File: config.mk
export PLATFORM = asap7
export DESIGN_NAME = run_ctrl
export DESIGN_NICKNAME = d
export VERILOG_FILES = /design/src/rtl/run_ctrl.sv
export SDC_FILE = /design/constraint.sdc
export NUM_CORES = 1
export LEC_CHECK = 0
export BUFFER_PORTS_ARGS = -buffer_cell BUFx3_ASAP7_75t_R
export CAP_MARGIN = 15
export CORE_ASPECT_RATIO = 0.6
export CORE_MARGIN = 1
export CORE_UTILIZATION = 46
export CORNER = BC
export CTS_CLUSTER_SIZE = 28
export DETAILED_ROUTE_END_ITERATION = 10
export PLACE_DENSITY_LB_ADDON = 0.3
export SLEW_MARGIN = 20
export SYNTH_ARGS = -nofsm -noshare
export SYNTH_HDL_FRONTEND = slang
export SYNTH_SLANG_ARGS = --single-unit
File: constraint.sdc
# times in ps, capacitances in fF
create_clock -name clk -period 225 [get_ports clk]
set_input_delay 33.75 -clock clk [delete_from_list [all_inputs] [get_ports clk]]
set_output_delay 33.75 -clock clk [all_outputs]
set_load 10 [all_outputs]
File: src/rtl/run_ctrl.sv
// Run controller for the X9 core: host preload, core execution, halt/timeout detection
// and completion handshake. Owns the single data-memory write port.
module run_ctrl #(
    parameter int unsigned D       = 12,
    parameter int unsigned AW      = 8,
    parameter int unsigned DW      = 8,
    parameter int unsigned HALT_PC = 128,
    parameter int unsigned TMO     = 4000
) (
    input  logic          clk,
    input  logic          reset,
    input  logic          req,
    input  logic          host_valid,
    input  logic          host_last,
    input  logic [AW-1:0] host_addr,
    input  logic [DW-1:0] host_data,
    output logic          host_ready,
    input  logic [D-1:0]  prog_ctr,
    input  logic          core_wr_en,
    input  logic [AW-1:0] core_addr,
    input  logic [DW-1:0] core_dat,
    output logic          core_rst,
    output logic          mem_wr_en,
    output logic [AW-1:0] mem_addr,
    output logic [DW-1:0] mem_dat,
    output logic          done,
    output logic          timeout,
    output logic [15:0]   cycles
);

    typedef enum logic [1:0] {StIdle, StLoad, StRun, StDone} state_e;

    localparam logic [D-1:0] HaltPc  = D'(HALT_PC);
    localparam logic [15:0]  TmoLast = 16'(TMO - 1);

    state_e      state_q, state_d;
    logic [15:0] cycles_q, cycles_d;
    logic        timeout_q, timeout_d;

    always_ff @(posedge clk) begin
        if (!reset) begin
            state_q   <= StIdle;
            cycles_q  <= '0;
            timeout_q <= 1'b0;
        end else begin
            state_q   <= state_d;
            cycles_q  <= cycles_d;
            timeout_q <= timeout_d;
        end
    end

    always_comb begin
        state_d   = state_q;
        cycles_d  = cycles_q;
        timeout_d = timeout_q;
        case (state_q)
            StIdle: begin
                if (req) begin
                    state_d   = StLoad;
                    cycles_d  = '0;
                    timeout_d = 1'b0;
                end
            end
            StLoad: begin
                if (host_valid && host_last) begin
                    state_d = StRun;
                end
            end
            StRun: begin
                if (cycles_q != 16'hFFFF) begin
                    cycles_d = cycles_q + 16'd1;
                end
                // Halt takes priority over a coincident timeout.
                if (prog_ctr == HaltPc) begin
                    state_d   = StDone;
                    timeout_d = 1'b0;
                end else if (cycles_q == TmoLast) begin
                    state_d   = StDone;
                    timeout_d = 1'b1;
                end
            end
            StDone: begin
                if (!req) begin
                    state_d = StIdle;
                end
            end
            default: state_d = StIdle;
        endcase
    end

    // Memory port mux: host in LOAD, core in RUN, idle otherwise.
    always_comb begin
        mem_wr_en = 1'b0;
        mem_addr  = '0;
        mem_dat   = '0;
        if (state_q == StLoad) begin
            mem_wr_en = host_valid;
            mem_addr  = host_addr;
            mem_dat   = host_data;
        end else if (state_q == StRun) begin
            mem_wr_en = core_wr_en;
            mem_addr  = core_addr;
            mem_dat   = core_dat;
        end
    end

    assign host_ready = (state_q == StLoad);
    assign core_rst   = (state_q != StRun);
    assign done       = (state_q == StDone);
    assign timeout    = timeout_q;
    assign cycles     = cycles_q;

endmodule

Word level (Yosys, flattened, before mapping)
Cells that the tools add are included.

storage, ports and cells
  register bits = 19
  bits in latches = 0
  bits in writable memories = 0
  ROM bits = 0
  input bits = 50
  output and inout bits = 37
  logic and storage cells = 41
  memories kept = 0

cells by class
  $add $sub $neg = 1
  $mul = 0
  div/mod/pow operators = 0
  magnitude comparators = 0
  equality and inequality tests = 12
  shifts and indexed selects = 0
  muxes and demuxes = 19
  bitwise logic cells = 0
  reductions and logical operators = 6

operators with widths
  kind                     number
  $mux W16                 2
  $mux W8                  4
  $pmux W16 S2             1
  $add A16 B1 Y16 const B  1
  $eq A16 B12 Y1 const B   1
  $ne A16 B16 Y1 const B   1
  $eq A12 B8 Y1 const B    1
  $mux W2                  5
  $ne A2 B2 Y1 const B     4
  $pmux W2 S4              1
  $reduce_and A3 Y1        2
  $mux W1                  5
  $eq A2 B2 Y1 const B     2
  $reduce_and A4 Y1        1
  $ne A3 B3 Y1 const B     1
  $eq A2 B1 Y1 const B     1
  $logic_not A2 Y1         1
  $ne A2 B1 Y1 const B     1
  $pmux W1 S2              1
  $reduce_bool A2 Y1       1
  $logic_and A1 B1 Y1      1

Depth between registers and ports, before layout
Gate-level depths: netlist of the first run.

  depth after elaboration = 4
  gate-level depth with buffers = 7
  mapped depth without buffers = 5

Least setup slack after synthesis of the first run
Ideal clock, no wire load.

  path type = register to register
  start point = register cycles_q[0] (netlist: cycles[0])
  end point = register cycles_q[6] (netlist: cycles[6])
  library setup time = 15.2 ps
  data arrival time = 197.1 ps
  required time = 209.8 ps
  setup slack = 12.7 ps
  cell stages (with the launch flop) = 7
  path buffers = 1
  clock period less this slack = 212.3 ps
  cells stage by stage = DFFHQNx1 OR4x2 OR4x2 OAI21x1 BUFx6f AO21x1 AND3x2

on the way
  word-level cells in the longest chain between the ends = 3
  elaborated cells between the ends (all ways) = 6
  those cells by class = 1 x add/sub; 2 x eq/ne; 2 x mux; 1 x reduce/logical

ends and longest elaborated chain
  what                                                      RTL line  text
  start, declared                                           37        logic [15:0] cycles_q, cycles_d;
  start signal, assigned                                    47        cycles_q <= cycles_d;
  $add A16 B1 Y16 / $ne A16 B16 Y1 (equally long branches)  71, 70
  $mux W16 / $ne A2 B2 Y1 (equally long branches)           n/a
  $pmux W16 S2 / $reduce_and A3 Y1 (equally long branches)  n/a

Parallel ways exist; a longest one is shown, timed or not. The select of a mux whose other input is x is not followed.
A chain may end at the register's enable or synchronous reset.

Worst setup path in the final report of the first run
  start point = register state_q[1]
  end point = output port mem_dat[2]

on the way
  word-level cells in the longest chain between the ends = 3
  elaborated cells between the ends (all ways) = 4
  those cells by class = 2 x eq/ne; 2 x mux

ends and longest elaborated chain
  what                    RTL line  text
  start, declared         36        state_e state_q, state_d;
  start signal, assigned  42        state_q <= StIdle;
  start signal, assigned  46        state_q <= state_d;
  $eq A2 B2 Y1            100       end else if (state_q == StRun) begin
  $mux W8                 100
  $mux W8 (*)             96        if (state_q == StLoad) begin
  end, declared           25        output logic [DW-1:0] mem_dat,

Every way passes the cells marked *; elsewhere a longest branch is shown, timed or not.

==> impl_metrics.ini, run 1 <==
[yosys]
ys.flop_type = DFFHQNx1
synthCells = 161
synth_top_cell_area_share_pct = 28.8
yosysSeqAreaShare_pct = 28.8
synth_nets = 211
ys_types = 31
avgSynthCellArea_um2 = 0.119
synthesis.area_um2 = 19.2
ys_warn_count = 1
ys_seq_elements = 19
yosysTopAreaCell = DFFHQNx1
async_reset_ff_share_pct = 0
post_synth_main_area_contributors = DFFHQNx1, AO22x1, AO21x1

[critical_path]
crit_buf_inv = 2
cp-start-kind = flop
worstPathArrival_ps = 184
path_class = flop to primary output
crit_chain = INVx1 > AND2x6 > AO22x1 > BUFx3
crit_required_ps = 191
crit_path_max_fanout = 35
crit_family = buffers and inverters
r2r_setup_slack_ps = 19
critPathMaxStageDelay_ps = 43
crit_slowest_cell = DFFHQNx1
worstSetupEndpointType = primary output

[die]
coreArea_um2 = 40.4
fp.dieArea_um2 = 72.5
die-height_um = 7.01
dieWidth_um = 10.3
start_util_pct = 47.6
row_count = 18
ios = 87

[clock_network]
cts_made_buffers = 3
clk_latency_ps = 35
cts_buffer_depth = 2
cts_tree = done
path_clk_slew_ps = 27
cts-root-buf = BUFx2
cts_sinks = 19
hold_buffers = 0
cts_htree_levels = 1

[pwr]
leakagePower_nw = 19.9
ir_worst_vdd_v = 0.00431
power_density_nw_per_um2 = 12400

[placement]
port_buffers = 86
hpwlAfterDp_um = 447
dpl_cell_area_um2 = 28.1
dp_slack_ps = 18.8
gp_congestion = 0.554
place_inst = 286

[sta]
tightest_slew_ps = 43.8
fmax_mhz = 4600
tns_ps = 0
setup_ws_ps = 7.69
grt_setup_unrepaired = false
min_period_ps = 217
slew-limit-headroom_pct = 86.3
hold_viol_final = 0
setup_violations = 0
hold_ws_ps = 22.4
drv_slew = 0
timing.final.crit_share_pct = 96.6
finalClockSkew_ps = 3.14

[finish]
insertedDiodeCount = 0
final_common_cell = BUFx3
drive_gt1_share_pct = 51.6
finalNonFillerCells = 290
most-common-layout-cells = BUFx3, INVx1, DFFHQNx1
syn2layout_area_growth_pct = 49.0
num-nets-final = 305
design_area_um2 = 28.6
n_fill_cell = 232

[drt]
detail_route.iter0.violations = 31
vias_per_cell = 6.96
drc = 0
totalWireLength_um = 541
drtPass1Iterations = 4
wl_per_cell_um = 1.87
vias = 2017
ant_nets = 0

[min_path]
hp-class = primary input to flop

[global_route]
grt.total_usage_pct = 8.77
grt_pass1_wl_um = 838
grt_pass1_vias = 1835
grt_max_degree = 36
grt.overflow.total = 0

[run_status]
status = completed

[flow_run]
maxCapViolations = 0
[synthesized netlist by cell type (2+ instances only)]
| master | instances |
|---|---|
| INVx1 | 23 |
| OR4x2 | 2 |
| OAI21x1 | 8 |
| AND4x1 | 2 |
| AOI21x1 | 2 |
| AND3x2 | 2 |
| OA211x2 | 5 |
| OR3x1 | 5 |
| NAND2x1 | 2 |
| BUFx2 | 7 |
| DFFHQNx1 | 19 |
| OR2x2 | 3 |
| AO32x1 | 8 |
| AO21x1 | 12 |
| OR5x1 | 5 |
| NOR2x1 | 5 |
| AO22x1 | 17 |
| OR3x4 | 2 |
| OR4x1 | 4 |
| AND3x1 | 7 |
| AND2x2 | 6 |
| OR2x4 | 2 |
| OA21x2 | 5 |
[timing repair]
item / CTS / global route
setup endpoints to repair: 18 / 2
gates resized for setup: 1 / 1
endpoints found under the hold margin: 0 / 0
setup buffers: 0 / 0
[path summary, 6_finish.rpt]
| path | start | end | cells past startpoint |
|---|---|---|---|
| setup / recovery | state_q[1] | mem_dat[2] | 4 |
| hold reg to reg | timeout | timeout | 2 |
| setup reg to reg | cycles[3] | cycles[14] | 6 |
| hold / removal | reset | cycles[6] | 2 |
[state kept, by name (all words and copies together) (netlist names)]
register and count:
cycles 16, state_q 2, timeout 1
[logic make-up after synthesis]
kind of cell,share of synthesized area [%]
compound gates,34.6
xor+xnor,1.74
buf+inv,9.10
flops,28.8
simple gates,25.8
[per-layer routing]
| layer | global-route usage, % | wire [um] | vias to the layer above | part of all wire [%] |
|---|---|---|---|---|
| M1 | - | - | 784 | - |
| M2 | 21.1 | 198 | 952 | 37 |
| M3 | 13.8 | 202 | 210 | 37 |
| M4 | 5.54 | 92 | 69 | 17 |
| M5 | 3.16 | 46 | 2 | 8.5 |
| M6 | 0 | 1 | 0 | 0.18 |
| M7 | 0 | 0 | - | 0 |
[power breakdown]
group          total [mW]  leakage [nW]  switching [mW]  internal [mW]
combinational       0.133          16.4          0.0749         0.0584
sequential          0.131          3.12         0.00159          0.129
clock              0.0915         0.359          0.0433         0.0482
[stage by stage]
| step | utilization, % | total power, mW |
|---|---|---|
| after CTS | 70.8 | 0.355 |
| final | 70.9 | 0.355 |
| after floorplan | - | 0.220 |
| after global placement | 69.6 | 0.268 |
| after global routing | 70.9 | 0.361 |
| after detailed placement | 69.6 | 0.269 |
[final cells by class]
type | count | area [um2] | share of cell area (%)
timing repair buffer | 98 | 8.57 | 29.9
inverter | 23 | 1.01 | 3.51
tap | 36 | 1.05 | 3.66
multi-input combinational | 110 | 12.0 | 42.0
sequential | 19 | 5.54 | 19.3
clock buffer | 4 | 0.452 | 1.58
(Power assumes the default switching activity.)
==> run 2, diff against run 1 <==
--- a/config.mk
+++ b/config.mk
@@ -5,14 +5,13 @@
 export SDC_FILE = /design/constraint.sdc
 export NUM_CORES = 1
 export LEC_CHECK = 0
-export BUFFER_PORTS_ARGS = -buffer_cell BUFx3_ASAP7_75t_R
-export CAP_MARGIN = 15
 export CORE_ASPECT_RATIO = 0.6
 export CORE_MARGIN = 1
-export CORE_UTILIZATION = 46
+export CORE_UTILIZATION = 55
 export CORNER = BC
 export CTS_CLUSTER_SIZE = 28
 export DETAILED_ROUTE_END_ITERATION = 10
+export DONT_BUFFER_PORTS = 1
 export PLACE_DENSITY_LB_ADDON = 0.3
 export SLEW_MARGIN = 20
 export SYNTH_ARGS = -nofsm -noshare
==> run 2 against run 1 <==
Against the previous run:
- register-to-register slack got worse by 3 ps
- critical path type unchanged
- critical endpoint is now mem_dat[6]
- sequential power is essentially flat
- non-clock buffer count decreased by 62
- cell count is 23% lower
- clock skew down 0.47 ps
- design area fell by 20%
- sequential share of layout area increased by 4.9 points
- utilization decreased by 0.71 points
- worst setup slack lost 2.7 ps
==> impl_metrics.ini, run 2 (synthesis results as in run 1) <==
[run_status]
status = completed

[die]
dieWidth_um = 9.63
coreArea_um2 = 32.7
row_count = 16
ios = 87
fp.dieArea_um2 = 63.4
die-height_um = 6.58
start_util_pct = 58.9

[drt]
m2Wirelength_um = 153
wl_m3_um = 217
wl_per_cell_um = 2.23
detail_route.iter0.violations = 25
drtPass1Iterations = 4
totalWireLength_um = 499
drc = 0
ant_nets = 0
vias = 1829
m4RoutedLength_um = 65
vias_per_cell = 8.17

[sta]
grt_setup_unrepaired = false
timing.final.crit_share_pct = 97.8
tightest_slew_ps = 79.8
hold_viol_final = 0
setup_ws_ps = 5.02
fmax_mhz = 4550
min_period_ps = 220
drv_slew = 0
setup_violations = 0
tns_ps = 0
slew-limit-headroom_pct = 75.1
finalClockSkew_ps = 2.66

[finish]
drive_gt1_share_pct = 36.5
final_common_cell = BUFx3
most-common-layout-cells = BUFx3, INVx1, DFFHQNx1
largest_reg_flops = 16
syn2layout_area_growth_pct = 19.2
design_area_um2 = 22.9
num-nets-final = 243
insertedDiodeCount = 0

[global_route]
grt_pass1_wl_um = 787
grt_pass1_vias = 1776
grt.total_usage_pct = 9.93
grt.overflow.total = 0
grt_max_degree = 36

[placement]
port_buffers = 0
dpl_cell_area_um2 = 22.4
gp_congestion = 0.530
hpwlAfterDp_um = 397
dp_slack_ps = 15.4

[critical_path]
worstPathArrival_ps = 186
crit_slowest_cell = DFFHQNx1
crit_path_max_fanout = 35
crit_family = buffers and inverters
r2r_end = cycles[8]
crit_chain = INVx1 > AND2x4 > AO22x1 > BUFx3
r2r-start = cycles[3]
r2r_cells = 6
worstSetupEndpointType = primary output
crit_cells = 4
crit_buf_inv = 2
crit_required_ps = 191
path_class = flop to primary output
critPathMaxStageDelay_ps = 41
r2r_setup_slack_ps = 16
cp-start-kind = flop

[clock_network]
cts_buffer_depth = 2
cts_sinks = 19
cts_htree_levels = 1
cts_tree = done
clk_latency_ps = 35
cts_made_buffers = 3
cts-root-buf = BUFx2
path_clk_slew_ps = 26

[pwr]
leakagePower_nw = 15.1
ir_worst_vdd_v = 0.00292
power_density_nw_per_um2 = 13200

[min_path]
hp-class = primary input to flop
hold_path_depth = 1
min_from = reset
holdPathEnd = cycles[4]

[flow_run]
maxCapViolations = 0
## run 2: report_power, final
part	total [mW]	switching (mW)	leakage, nW	internal [mW]
sequential	0.131	0.00177	3.16	0.129
clock	0.0670	0.0431	0.174	0.0238
combinational	0.104	0.0681	11.8	0.0358
total	0.302	0.113	15.1	0.189
## run 2: worst reg2reg max path, stage by stage, from the launching register on
cell and delay, ps:
DFFHQNx1 44, OR4x2 43, OR4x2 40, OAI21x1 12, BUFx3 24, AO21x1 18
AND3x2 21
## run 2: through the flow
| stage | total power [mW] | util (%) | cells | hold WS [ps] |
|---|---|---|---|---|
| 3_3_place_gp | 0.236 | 68.6 | 218 | 34.8 |
| 5_1_grt | 0.307 | 70.2 | 224 | 0.597 |
| 4_1_cts | 0.299 | 69.9 | 223 | 1.45 |
| 2_1_floorplan | 0.220 | - | 161 | 41.0 |
| 6_report | 0.302 | 70.2 | 224 | 1.82 |
| 3_5_place_dp | 0.237 | 68.6 | 218 | 35.1 |
## run 2: cell type report
| cell class | count | area [um2] |
|---|---|---|
| inverter | 23 | 1.01 |
| timing repair buffer | 36 | 3.13 |
| fill | 175 | 9.74 |
| tap | 32 | 0.933 |
| multi-input combinational | 110 | 12.0 |
| sequential | 19 | 5.55 |
| clock buffer | 4 | 0.292 |
## run 2: worst max path at each step
stage	start	end	slack, ps
after floorplan	cycles[0]	cycles[6]	13
after global placement	cycles[3]	cycles[14]	20
after detailed placement	cycles[3]	cycles[8]	15
after CTS	state_q[0]	mem_addr[1]	5
after global routing	state_q[1]	mem_dat[6]	0.5
final	state_q[1]	mem_dat[6]	5
## run 2: layer usage
metal  part of all wire, %  global-route usage [%]
M7                       0                       0
M6                       0                       0
M3                      43                    18.0
M2                      31                    19.9
M5                      13                    7.26
M4                      13                    4.06
## run 2: repair_timing
item	in CTS	in global routing
setup buffers	0	1
endpoints found under the setup margin	18	15
gates resized for setup	2	0
hold endpoints to repair	9	0
hold buffers	1	0
==> run 3, diff against run 2 <==
--- a/config.mk
+++ b/config.mk
@@ -12,7 +12,7 @@
 export CTS_CLUSTER_SIZE = 28
 export DETAILED_ROUTE_END_ITERATION = 10
 export DONT_BUFFER_PORTS = 1
-export PLACE_DENSITY_LB_ADDON = 0.3
+export PLACE_DENSITY = 0.73
 export SLEW_MARGIN = 20
 export SYNTH_ARGS = -nofsm -noshare
 export SYNTH_HDL_FRONTEND = slang
==> run 3 against run 2 <==
Against the previous run:
- combinational power up 15%
- worst hold slack got worse by 0.13 ps
- largest cell class unchanged
- wire length increased by 4.2%
- clock power decreased by 3.0%
==> impl_metrics.ini, run 3 (synthesis results as in run 1) <==
[run_status]
status = completed

[drt]
drc = 0
totalWireLength_um = 520
vias = 1848
drtPass1Iterations = 3
m4RoutedLength_um = 88
detail_route.iter0.violations = 15
vias_per_cell = 8.14
m2Wirelength_um = 162
ant_nets = 0
wl_m3_um = 214
wl_per_cell_um = 2.29

[critical_path]
crit_slowest_cell = DFFHQNx1
crit_buf_inv = 3
r2r_cells = 5
crit_required_ps = 191
r2r_setup_slack_ps = 7
crit_chain = BUFx3 > INVx1 > AND2x2 > AO22x1 > BUFx6f
worstSetupEndpointType = primary output
cp-start-kind = flop
critPathMaxStageDelay_ps = 43
worstPathArrival_ps = 185
r2r_end = cycles[10]
r2r-start = cycles[3]
path_class = flop to primary output
crit_family = buffers and inverters
crit_path_max_fanout = 18

[clock_network]
cts_htree_levels = 1
clk_latency_ps = 34
path_clk_slew_ps = 24
cts-root-buf = BUFx2
cts_made_buffers = 3
cts_tree = done
cts_sinks = 19
cts_buffer_depth = 2

[die]
start_util_pct = 58.9
coreArea_um2 = 32.7
fp.dieArea_um2 = 63.4
ios = 87
dieWidth_um = 9.63
die-height_um = 6.58
row_count = 16

[pwr]
switchingPower_mw = 0.115
internal-power_mw = 0.201
ir_worst_vdd_v = 0.00332
clkPwrFrac_pct = 20.6
seq_power_share_pct = 41.4
leakagePower_nw = 16.8
p_sw_share_pct = 36.4
fin_total_pwr_mw = 0.315
power_frac_comb_pct = 38.0
power_density_nw_per_um2 = 13000

[placement]
hpwlAfterDp_um = 423
port_buffers = 0
dp_slack_ps = 6.40
place_inst = 220
dpl_cell_area_um2 = 23.6
gp_congestion = 0.556

[sta]
drv_slew = 0
finalClockSkew_ps = 2.37
hold_viol_final = 0
fmax_mhz = 4570
slew-limit-headroom_pct = 74.5
min_period_ps = 219
setup_violations = 0
tightest_slew_ps = 81.7
setup_ws_ps = 6.29
timing.final.crit_share_pct = 97.2

[flow_run]
maxCapViolations = 0

[global_route]
grt.overflow.total = 0
grt_pass1_vias = 1761
grt_pass1_wl_um = 820
grt.total_usage_pct = 10.4
grt_max_degree = 19

[finish]
largest_reg_flops = 16
syn2layout_area_growth_pct = 25.9
design_area_um2 = 24.2
finalNonFillerCells = 227
insertedDiodeCount = 0
drive_gt1_share_pct = 37.4
num-nets-final = 246
most-common-layout-cells = INVx1, DFFHQNx1, BUFx3
n_fill_cell = 181
final_core_util_pct = 74.2
final_common_cell = INVx1

[min_path]
holdPathEnd = cycles[1]
hp-class = primary input to flop
min_from = reset
hold_path_depth = 1
## run 3: cell types whose count changed in the layout (fill, tap and decap cells not counted)
| cell | before | now |
|---|---|---|
| BUFx2 | 5 | 6 |
| INVx2 | 0 | 1 |
| BUFx6f | 0 | 18 |
| DFFHQNx1 | 18 | 19 |
| BUFx3 | 35 | 19 |
| DFFHQNx2 | 1 | 0 |
| INVx1 | 23 | 22 |
## run 3: layout make-up
cell class	count	area (um2)	share of cell area, %
clock buffer	4	0.292	1.20
inverter	23	1.02	4.21
multi-input combinational	110	12.0	49.5
sequential	19	5.54	22.9
tap	32	0.933	3.85
timing repair buffer	39	4.43	18.3
## run 3: metal layers
| metal | vias up | part of all wire (%) | GRT usage [%] |
|---|---|---|---|
| M1 | 667 | - | - |
| M2 | 902 | 31 | 22.6 |
| M3 | 212 | 41 | 17.6 |
| M4 | 67 | 17 | 5.39 |
| M5 | 0 | 11 | 6.42 |
| M6 | 0 | 0 | 0 |
| M7 | - | 0 | 0 |
## run 3: power by group through the flow
stage,Clock [mW],Sequential (mW),Combinational (mW)
floorplan,0,0.136,0.0844
global placement,0,0.136,0.115
detailed placement,0,0.136,0.116
CTS,0.0653,0.131,0.118
global route,0.0695,0.130,0.123
finish,0.0650,0.130,0.120
## run 3: worst max path at each step
stage	startpoint	endpoint	slack, ps	depth (start not counted)
floorplan	cycles[0]	cycles[6]	13	6
global placement	cycles[3]	cycles[2]	9	5
detailed placement	cycles[3]	cycles[2]	6	5
CTS	state_q[0]	mem_dat[5]	0.2	5
global route	state_q[0]	mem_dat[5]	-1	5
finish	state_q[0]	mem_dat[5]	6	5
## run 3: stage by stage
stage,setup TNS (ps),hold slack (ps)
CTS,0,0.725
detailed placement,0,35.5
global placement,0,35.3
global route,-1.18,0.0370
finish,0,1.69
floorplan,0,41.0
## run 3: repair_timing
item,in CTS,in global routing
hold endpoints to repair,9,2
hold buffers,1,1
endpoints found under the setup margin,9,18
resized for setup,1,1
setup buffers,0,1
